`src/rtl/instr_issuer.sv`:
```
// Host-side issuer for the compute unit: assembles instruction bytes into a FIFO,
// issues bursts one per cycle, and returns each result tagged with its target register.
module instr_issuer #(
    parameter int DEPTH      = 8,
    parameter int RESULT_LAT = 1
) (
    input  logic        clk,
    input  logic        rst_n,
    input  logic        ena,
    input  logic [7:0]  byte_in,
    input  logic        byte_valid,
    output logic        byte_ready,
    input  logic        run,
    output logic [15:0] instr_out,
    output logic        instr_valid,
    input  logic [7:0]  result_in,
    output logic [7:0]  result_out,
    output logic [3:0]  result_tag,
    output logic        result_valid,
    output logic        busy,
    output logic        empty,
    output logic        full,
    output logic        ovf_err
);
    localparam int AW = $clog2(DEPTH);
    localparam int CW = AW + 1;

    typedef enum logic [1:0] {IDLE, ISSUE, DRAIN} state_t;

    state_t          state_q, state_d;
    logic [2:0]      drain_q;
    logic            issuing;
    logic            phase_lo;
    logic [7:0]      hi_byte;
    logic [15:0]     mem [DEPTH];
    logic [AW-1:0]   wr_ptr, rd_ptr;
    logic [CW-1:0]   count, count_next;
    logic            full_q, empty_q, ovf_q;
    logic            push, pop;
    logic [15:0]     instr_q;
    logic            instr_vld_q;
    logic [RESULT_LAT-1:0] vld_p;
    logic [3:0]      tag_p [RESULT_LAT];
    logic [7:0]      result_q;
    logic [3:0]      tag_q;
    logic            res_vld_q;

    // A byte is accepted only when the FIFO has room; the low byte completes an entry.
    assign push = ena & byte_valid & ~full_q & phase_lo;
    assign pop  = ena & issuing & ~empty_q;

    always_ff @(posedge clk or negedge rst_n) begin
        if (!rst_n) begin
            phase_lo <= 1'b0;
            hi_byte  <= 8'h00;
            ovf_q    <= 1'b0;
        end else if (ena && byte_valid) begin
            if (full_q) begin
                ovf_q <= 1'b1;
            end else if (!phase_lo) begin
                hi_byte  <= byte_in;
                phase_lo <= 1'b1;
            end else begin
                phase_lo <= 1'b0;
            end
        end
    end

    always_ff @(posedge clk) begin
        if (push) begin
            mem[wr_ptr] <= {hi_byte, byte_in};
        end
    end

    always_comb begin
        count_next = count;
        if (push && !pop) begin
            count_next = count + 1'b1;
        end else if (pop && !push) begin
            count_next = count - 1'b1;
        end
    end

    always_ff @(posedge clk or negedge rst_n) begin
        if (!rst_n) begin
            wr_ptr  <= '0;
            rd_ptr  <= '0;
            count   <= '0;
            full_q  <= 1'b0;
            empty_q <= 1'b1;
        end else if (ena) begin
            if (push) wr_ptr <= wr_ptr + 1'b1;
            if (pop)  rd_ptr <= rd_ptr + 1'b1;
            count   <= count_next;
            full_q  <= (count_next == CW'(DEPTH));
            empty_q <= (count_next == '0);
        end
    end

    always_ff @(posedge clk or negedge rst_n) begin
        if (!rst_n) begin
            state_q <= IDLE;
            drain_q <= 3'd0;
        end else if (ena) begin
            state_q <= state_d;
            drain_q <= (state_q == DRAIN) ? drain_q + 3'd1 : 3'd0;
        end
    end

    // A push landing in the same cycle as the last pop keeps the burst going.
    always_comb begin
        state_d = state_q;
        case (state_q)
            IDLE:    if (run && !empty_q) state_d = ISSUE;
            ISSUE:   if (count == CW'(1) && !push) state_d = DRAIN;
            DRAIN:   if (drain_q == 3'(RESULT_LAT)) state_d = IDLE;
            default: state_d = IDLE;
        endcase
    end

    always_comb begin
        busy    = (state_q != IDLE);
        issuing = (state_q == ISSUE);
    end

    // Issue stage: popped head or a no-op when nothing is popped.
    always_ff @(posedge clk or negedge rst_n) begin
        if (!rst_n) begin
            instr_q     <= 16'h0000;
            instr_vld_q <= 1'b0;
        end else if (ena) begin
            instr_q     <= pop ? mem[rd_ptr] : 16'h0000;
            instr_vld_q <= pop;
        end
    end

    // Result tracking: valid/tag follow each issued instruction for RESULT_LAT cycles.
    always_ff @(posedge clk or negedge rst_n) begin
        if (!rst_n) begin
            vld_p <= '0;
            for (int i = 0; i < RESULT_LAT; i++) tag_p[i] <= 4'h0;
            result_q  <= 8'h00;
            tag_q     <= 4'h0;
            res_vld_q <= 1'b0;
        end else if (ena) begin
            vld_p[0] <= instr_vld_q;
            tag_p[0] <= instr_q[11:8];
            for (int i = 1; i < RESULT_LAT; i++) begin
                vld_p[i] <= vld_p[i-1];
                tag_p[i] <= tag_p[i-1];
            end
            res_vld_q <= vld_p[RESULT_LAT-1];
            if (vld_p[RESULT_LAT-1]) begin
                result_q <= result_in;
                tag_q    <= tag_p[RESULT_LAT-1];
            end
        end
    end

    assign byte_ready   = ~full_q;
    assign full         = full_q;
    assign empty        = empty_q;
    assign ovf_err      = ovf_q;
    assign instr_out    = instr_q;
    assign instr_valid  = instr_vld_q;
    assign result_out   = result_q;
    assign result_tag   = tag_q;
    assign result_valid = res_vld_q & ena;
endmodule
```
`config.mk`:
```
export PLATFORM = asap7
export DESIGN_NAME = instr_issuer
export DESIGN_NICKNAME = d
export VERILOG_FILES = /design/src/rtl/instr_issuer.sv
export SDC_FILE = /design/constraint.sdc
export NUM_CORES = 1
export LEC_CHECK = 0
export ABC_AREA = 0
export BUFFER_PORTS_ARGS = -buffer_cell BUFx2_ASAP7_75t_R
export CAP_MARGIN = 40
export CORE_UTILIZATION = 60
export CORNER = TC
export DETAILED_ROUTE_END_ITERATION = 7
export PLACE_DENSITY_LB_ADDON = 0.05
export SYNTH_ARGS = -nofsm -noshare
export SYNTH_HDL_FRONTEND = slang
export SYNTH_SLANG_ARGS = --single-unit
```
`constraint.sdc`:
```
# times in ps, capacitances in fF
create_clock -name clk -period 360 [get_ports clk]
set_input_delay 54 -clock clk [delete_from_list [all_inputs] [get_ports clk]]
set_output_delay 54 -clock clk [all_outputs]
set_load 3 [all_outputs]
```
==> summary by stage, run 1 <==
Floorplan
The count of boundary I/O pins is 56. The row count is 53. The die outline height is 16.65 µm. The area of the placeable core is 208.6 µm². The horizontal die dimension is 16.65 µm. For this configuration, the core starts out at a cell density of 0.6170.

The die covers 277.2 µm².

Critical path
The beginning of the worst register-to-register path is rd_ptr[0]$_DFFE_PN0P_. Data arrives at the worst endpoint at 379 ps. The number of cells traversed by the worst register-to-register path is 7. The critical path endpoint category is a flop.

The worst setup path is launched from a flop. The worst-path maximum fanout is 61. The setup path with the least slack is of type reg -> reg. The required time of the critical path is 424 ps. The startpoint of the most critical setup path is rd_ptr[0]$_DFFE_PN0P_.

Routing
The number of nets still failing antenna checks after routing is 0. For this run, design rule violations remaining after detail routing come to 0. The number of iterations in the first detailed-routing pass is 4.

Dividing the detail-routed wire length by the instance count gives 2.091 µm. The number of vias after detailed routing is 8323. After the first detailed-routing iteration, the DRC count stood at 238.

Using the TritonRoute via totals, the vias-per-cell ratio works out to 7.053. After detailed routing, the total wire length is 2467 µm.

Power and ir drop
Power spread over the standard cell area amounts to 22130 mW/mm². The total power draw is 3.167 mW. The maximum VDD drop is 0.006106 V. The leakage power is 114.4 nW.

Status
The run finished with clean final reports.

Synth
The combined area of all synthesized cells is 128.7 µm². The cell with the most instances after synthesis is DFFHQNx1_ASAP7_75t_R. Of the synthesized area, sequential elements account for 0.4725.

The number of storage elements in the synthesis netlist is 190. Counting flops with an async set or reset pin after synthesis yields a share of 0.3263. The share of synthesized area in the top cell type comes to 0.2899. Yosys attributes the largest share of cell area to DFFHQNx1_ASAP7_75t_R (29%), DFFASRHQNx1_ASAP7_75t_R (18%), AO21x1_ASAP7_75t_R (8.3%). For this run, the number of Yosys warnings is 1.

DFFHQNx1_ASAP7_75t_R takes more of the synthesized area than any other cell. The commonest cells after synthesis are DFFHQNx1_ASAP7_75t_R (128), AO21x1_ASAP7_75t_R (122), INVx1_ASAP7_75t_R (114). Synthesis handed over a netlist of 965 instances. The distinct cell type count of the synthesized netlist is 34. The most used flip-flop cell after synthesis is DFFHQNx1_ASAP7_75t_R. The mean cell area of the mapped netlist is 0.1334 µm².

STA
Setup repair after global routing left no endpoint under its margin. The number of setup violations in the final report is 0. The final setup TNS is 0 ps. The period utilization is 0.8758.

The worst max-slew margin expressed relative to the limit is 0.4597. At the pin with the least slew margin, the transition time is 172.9 ps. The post-route minimum period is 315.3 ps.

Between clock sinks in the finished design, the worst skew comes to 7.246 ps. The max-slew violation total from the final report is 0. Based on the critical path, the design can be clocked at up to 3.172 GHz. The number of hold violations in the final report is 0.

CTS
Buffers added to address setup during post-CTS repair amount to 0. After clock tree synthesis, the clock-pin slew on the worst setup and hold paths is 19 ps. The number of buffers added to fix hold violations after cts is 12.

At the later pin of the worst-skew pair, clock insertion delay measures 88 ps. TritonCTS built the clock tree. No sink is reached through more buffers than the 2 on the longest clock path. In this run, post-CTS repair resized a total of 0 instances.

The number of levels in the clock H-tree is 4. The tree built by TritonCTS fans out to 190 sinks. In this run the clock root is driven by a BUFx4_ASAP7_75t_R.

The CTS buffer count is 17.

Global routing
The pin count of the biggest net entering global routing is 67. The first global-routing pass estimated 3860 µm of wire. Across every metal layer, demand over resource in global routing totals 0.1087. The number of global-route vias before repair is 7302. The residual overflow from global routing is 0.

Final layout
The area added between synthesis and finish is 11.14%. In the final design database the tool counted 1082 nets. Of the cells placed in the final design, the portion with a size suffix greater than 1 is 0.3203.

The final antenna diode count is 0. Counting the fill cells in the layout gives 1142.

Placement
The total of buffers placed on input and output ports is 55. The half-perimeter wire length of the detailed placement result is 1550 µm. The routability-driven placement congestion ratio is 0.5520.

Hold path
The worst hold path begins at result_in[1]. Counting instances, the worst hold path has a depth of 3. The worst hold path belongs to the class in -> reg.

Flow run
The max-cap check violation count is 0.
[cells in the final DEF (no fill, tap or decap), types with 2 or more instances in the layout]
cell                      count
NOR2x2_ASAP7_75t_R            3
NOR2x1_ASAP7_75t_R           69
DFFHQNx1_ASAP7_75t_R        128
OA211x2_ASAP7_75t_R          65
CKINVDCx8_ASAP7_75t_R         2
AND4x1_ASAP7_75t_R            5
OAI21x1_ASAP7_75t_R          19
XNOR2x2_ASAP7_75t_R          10
BUFx10_ASAP7_75t_R           18
AO21x1_ASAP7_75t_R          122
DFFASRHQNx1_ASAP7_75t_R      62
OA21x2_ASAP7_75t_R           28
BUFx6f_ASAP7_75t_R            4
AND5x1_ASAP7_75t_R            2
OR4x1_ASAP7_75t_R             2
BUFx3_ASAP7_75t_R            12
AND3x1_ASAP7_75t_R            9
CKINVDCx5p33_ASAP7_75t_R      2
OR2x2_ASAP7_75t_R             4
AOI21x1_ASAP7_75t_R          49
NAND2x1_ASAP7_75t_R          58
BUFx2_ASAP7_75t_R            76
INVx5_ASAP7_75t_R             2
AND2x2_ASAP7_75t_R          102
TIEHIx1_ASAP7_75t_R          62
OR3x1_ASAP7_75t_R            26
INVx6_ASAP7_75t_R             3
INVx1_ASAP7_75t_R           114
BUFx24_ASAP7_75t_R            3
[kinds of logic after synthesis]
| group | Yosys count | synth area share |
|---|---|---|
| buffers and inverters | 193 | 0.08618 |
| AND/OR/NAND/NOR | 283 | 0.1973 |
| flip-flops | 190 | 0.4725 |
| other | 1 | 0.0003398 |
| XOR/XNOR | 11 | 0.01382 |
| AO/OA/AOI/OAI | 287 | 0.2299 |
[cell type report]
class	instances	area [µm²]	area share
Tie cell	62	2.712	0.01895
Multi-Input combinational cell	581	56.77	0.3968
Timing Repair Buffer	93	7.377	0.05156
Clock buffer	22	5.001	0.03495
Tap cell	106	3.091	0.02160
Clock inverter	10	2.187	0.01528
Sequential cell	190	60.83	0.4251
Inverter	116	5.118	0.03577
[power breakdown]
part           internal, mW  switching [mW]  leakage (nW)
Sequential             1.12           0.245          39.6
Clock                 0.315           0.260          9.22
Combinational         0.651           0.572          65.5
[state kept, by name (all words and copies together) (netlist names), 2 cells and up]
| signal | flops |
|---|---|
| rd_ptr | 3 |
| hi_byte | 8 |
| wr_ptr | 3 |
| result_out | 8 |
| instr_out | 16 |
| state_q | 2 |
| count | 4 |
| result_tag | 4 |
| mem | 128 |
| drain_q | 3 |
| tag_p | 4 |
[critical path, stage by stage (launching register included)]
cell and delay [ps]:
DFFASRHQNx1_ASAP7_75t_R 66, BUFx10_ASAP7_75t_R 36, NAND2x1_ASAP7_75t_R 34, OA211x2_ASAP7_75t_R 31, INVx1_ASAP7_75t_R 8, OA211x2_ASAP7_75t_R 34, OR3x1_ASAP7_75t_R 33, OAI21x1_ASAP7_75t_R 9
[path summary, 6_finish.rpt]
kind / to / slack (ps)
min in group asynchronous: empty$_DFFE_PN1P_ / 9
worst min-delay path: result_out[1]$_DFFE_PN0P_ / 4
max in group asynchronous: state_q[0]$_DFFE_PN0P_ / 272
worst min register to register: mem[2][13]$_DFFE_PP_ / 51
worst max register to register: instr_out[14]$_DFFE_PN0P_ / 45
worst max-delay path: instr_out[14]$_DFFE_PN0P_ / 45
[stage by stage]
stage | util | std cells | worst slack (ps) | hold WS, ps | instance area [µm²]
finish | 0.6858 | 1180 | 44.71 | 4.460 | 143.1
global route | 0.6858 | 1180 | 36.43 | 0.3338 | 143.1
CTS | 0.6827 | 1171 | 48.94 | 1.676 | 142.4
detailed placement | 0.6440 | 1127 | 48.98 | 51.76 | 134.4
global placement | 0.6440 | 1127 | 54.09 | 51.35 | 134.4
floorplan | - | 1026 | 67.37 | 27.33 | 131.4
[metal layers]
metal	wire length [µm]	GRT usage	up-vias
M5	22	0.01639	0
M2	982	0.2664	4610
M1	-	-	3253
M4	222	0.02775	27
M6	0	0	0
M7	0	0	-
M3	1239	0.2201	433
Power figures use the tool's default switching activity.
==> run 2: changes to the inputs <==
- CORE_UTILIZATION: 60 -> 40
==> run 2 against run 1 <==
Net effect:
- worst setup slack gained 5.0 ps
- core utilization shrank 24 points
- power shrank 1.1%
- sequential share of layout area is essentially flat
- combinational power is essentially flat
- cell area is essentially flat
- die area grew 43%
- global-route usage shrank 2.3 points
- non-clock buffer count grew 4
- first-iteration DRC count shrank 5.5%
- sequential power is essentially flat
- critical path type unchanged
==> summary by stage, run 2 (same netlist as run 1, synthesis figures left out) <==
Global routing
The pin count of the biggest net entering global routing was 75 (was 67). The number of global-route vias before repair is 7267 (was 7302). The global-route usage over all layers is 0.08527 (was 0.1087). The wire length of the first global-routing pass was 4127 µm (was 3860 µm). The residual overflow from global routing came to 0 (unchanged).

Final layout
The commonest non-fill, non-tap cell in the layout was DFFHQNx1_ASAP7_75t_R (unchanged). The final antenna diode count is 0 (unchanged). The register with the highest flop count is mem (unchanged). The area added between synthesis and finish was 11.05% (was 11.14%).

The final instance count without filler cells is 1210 (was 1180). The fraction of final layout cells with drive strength greater than 1 is 0.3228 (was 0.3203). The number of nets in the final layout is 1086 (was 1082).

Commonest cells after routing, fill and taps aside: DFFHQNx1_ASAP7_75t_R (128), AO21x1_ASAP7_75t_R (122), INVx1_ASAP7_75t_R (114), AND2x2_ASAP7_75t_R (102), BUFx2_ASAP7_75t_R (79) (was DFFHQNx1_ASAP7_75t_R (128), AO21x1_ASAP7_75t_R (122), INVx1_ASAP7_75t_R (114), AND2x2_ASAP7_75t_R (102), BUFx2_ASAP7_75t_R (76)). The number of flip-flops under the largest register name came to 128 (unchanged).

STA
The post-route minimum period is 310.2 ps (was 315.3 ps). The worst setup slack after layout is 49.76 ps (was 44.71 ps). The worst setup skew after layout is 7.763 ps (was 7.246 ps). The final setup TNS is 0 ps (unchanged). The top achievable clock speed is 3.223 GHz (was 3.172 GHz). The worst max-slew margin expressed relative to the limit was 0.4603 (was 0.4597). The slew at the pin closest to its max-slew limit is 172.7 ps (was 172.9 ps). Setup repair after global routing missed its margin: false (unchanged).

The number of hold violations in the final report is 0 (unchanged). The number of setup violations in the final report was 0 (unchanged). The period utilization is 0.8618 (was 0.8758).

The max-slew violation total from the final report was 0 (unchanged).

Power and ir drop
The switching power summed over all nets came to 1.082 mW (was 1.077 mW). The cell internal power dissipation is 2.050 mW (was 2.090 mW). The switching power as a share of total power came to 0.3455 (was 0.3401). The combinational cell fraction of total power is 0.398 (was 0.386). The sequential power share is 0.437 (was 0.432). The ratio of total power to cell area is 21900 mW/mm² (was 22130 mW/mm²). The leakage power was 114.2 nW (was 114.4 nW). The maximum VDD drop was 0.004798 V (was 0.006106 V).

The power share of the clock group is 0.166 (was 0.181).

CTS
The clock slew seen by the registers of the worst setup and hold paths is 18 ps (was 19 ps). The CTS buffer count was 17 (unchanged). The total clock sinks was 190 (unchanged). The number of buffers on the longest clock path was 2 (unchanged). The buffer count from post-CTS setup fixing is 0 (unchanged).

The clock latency on the worst-skew pair is 89 ps (was 88 ps). The number of levels in the clock H-tree came to 4 (unchanged). The buffer cell driving the clock tree root is BUFx4_ASAP7_75t_R (unchanged).

The TritonCTS clock tree is built (unchanged).

Critical path
The delay of the slowest critical-path stage was 75 ps (was 66 ps). The type of the worst setup path is reg -> reg (unchanged). The critical path data arrival time was 390 ps (was 379 ps). Worst path cell trace: NAND3x2 > OR2x6 > OR3x2 > NOR2x2 > NOR2x1 > AO21x1 (was BUFx10 > NAND2x1 > OA211x2 > INVx1 > OA211x2 > OR3x1 > OAI21x1). The type of origin of the critical path is a flop (unchanged).

The cell with the largest stage delay on the worst path is DFFASRHQNx1_ASAP7_75t_R (unchanged). The critical path endpoint category is a flop (unchanged). The required time of the critical path is 440 ps (was 424 ps).

The worst-path maximum fanout is 24 (was 61).

Routing
The detailed-route wire length per cell came to 2.253 µm (was 2.091 µm). The vias per cell came to 6.786 (was 7.053). The number of nets still failing antenna checks after routing is 0 (unchanged). The residual DRC count is 0 (unchanged). The total routed wirelength is 2726 µm (was 2467 µm). The number of iterations in the first detailed-routing pass is 4 (unchanged). The number of vias after detailed routing is 8211 (was 8323). The first-iteration detailed-routing DRC count is 225 (was 238).

Placement
The worst setup slack before clock tree synthesis is 54.01 ps (was 48.98 ps). The cell count after placement is 1155 (was 1127). The total of buffers placed on input and output ports is 55 (unchanged). The half-perimeter wire length of the detailed placement result is 1734 µm (was 1550 µm). The routability-driven placement congestion ratio is 0.5504 (was 0.5520).

Floorplan
The horizontal die dimension is 19.94 µm (was 16.65 µm). The die outline height is 19.94 µm (was 16.65 µm). The row count is 66 (was 53).

The area of the placeable core came to 318.5 µm² (was 208.6 µm²). The floorplan die area came to 397.6 µm² (was 277.2 µm²). The starting density of the core is 0.4042 (was 0.6170). The count of boundary I/O pins is 56 (unchanged).

Status
Result of the run: completed (unchanged).

Hold path
The class of the most critical hold timing path is in -> async (was in -> reg).

Flow run
The max-cap check violation count is 0 (unchanged).
==> run 2: cell types whose count changed in the layout (fill, tap and decap cells not counted), sizes merged <==
cell / before / now
BUF: 115 / 118
CKINVDC: 5 / 1
INV: 121 / 126
==> run 2: worst max-delay path: cells and delay by family (launching register included) <==
family / cells / cell delay (ps)
and+or+nand+nor: 5 / 188
AOI/OAI and AO/OA: 1 / 25
DFF: 1 / 75
==> run 2: what timing repair did <==
item | CTS | global route
endpoints found under the hold margin | 47 | 15
hold buffers | 17 | 6
resized for setup | 0 | 0
==> run 2: worst paths after layout <==
kind,to,cells past startpoint,start,slack (ps)
setup / recovery,mem[3][4]$_DFFE_PP_,6,full$_DFFE_PN0P_,50
hold / removal,state_q[0]$_DFFE_PN0P_,2,rst_n,6
max in group asynchronous,instr_out[1]$_DFFE_PN0P_,3,rst_n,240
setup reg to reg,mem[3][4]$_DFFE_PP_,6,full$_DFFE_PN0P_,50
hold reg to reg,mem[6][10]$_DFFE_PP_,1,mem[6][10]$_DFFE_PP_,51
min in group clk,result_out[3]$_DFFE_PN0P_,3,result_in[3],7
==> run 2: power by group through the flow <==
stage | combinational [mW] | sequential (mW) | clock [mW]
2_1_floorplan | 1.13 | 1.32 | 0
3_3_place_gp | 1.24 | 1.40 | 0
3_5_place_dp | 1.25 | 1.39 | 0
4_1_cts | 1.25 | 1.37 | 0.528
5_1_grt | 1.31 | 1.39 | 0.544
6_report | 1.24 | 1.37 | 0.519
==> run 2: routing by layer <==
layer / wire length (µm) / track usage
M2: 1264 / 0.2153
M3: 1272 / 0.1649
M4: 155 / 0.02066
M5: 33 / 0.01573
M6: 0 / 0
M7: 0 / 0
==> run 2: cell type report <==
type | count | area (µm²)
Fill cell | 1707 | 175.5
Sequential cell | 190 | 60.83
Multi-Input combinational cell | 581 | 56.77
Timing Repair Buffer | 97 | 8.048
Inverter | 116 | 5.118
Clock buffer | 21 | 4.257
Tap cell | 132 | 3.849
Tie cell | 62 | 2.712
Clock inverter | 11 | 1.385
==> run 2: per-stage QoR <==
step | power, mW | hold WS (ps) | instance area, µm² | util
3_3_place_gp | 2.639 | 51.07 | 135.7 | 0.4259
2_1_floorplan | 2.454 | 27.33 | 131.4 | -
3_5_place_dp | 2.641 | 51.59 | 135.7 | 0.4259
4_1_cts | 3.152 | 0.1111 | 142.5 | 0.4475
5_1_grt | 3.248 | 0.1723 | 143.0 | 0.4489
6_report | 3.132 | 5.910 | 143.0 | 0.4489
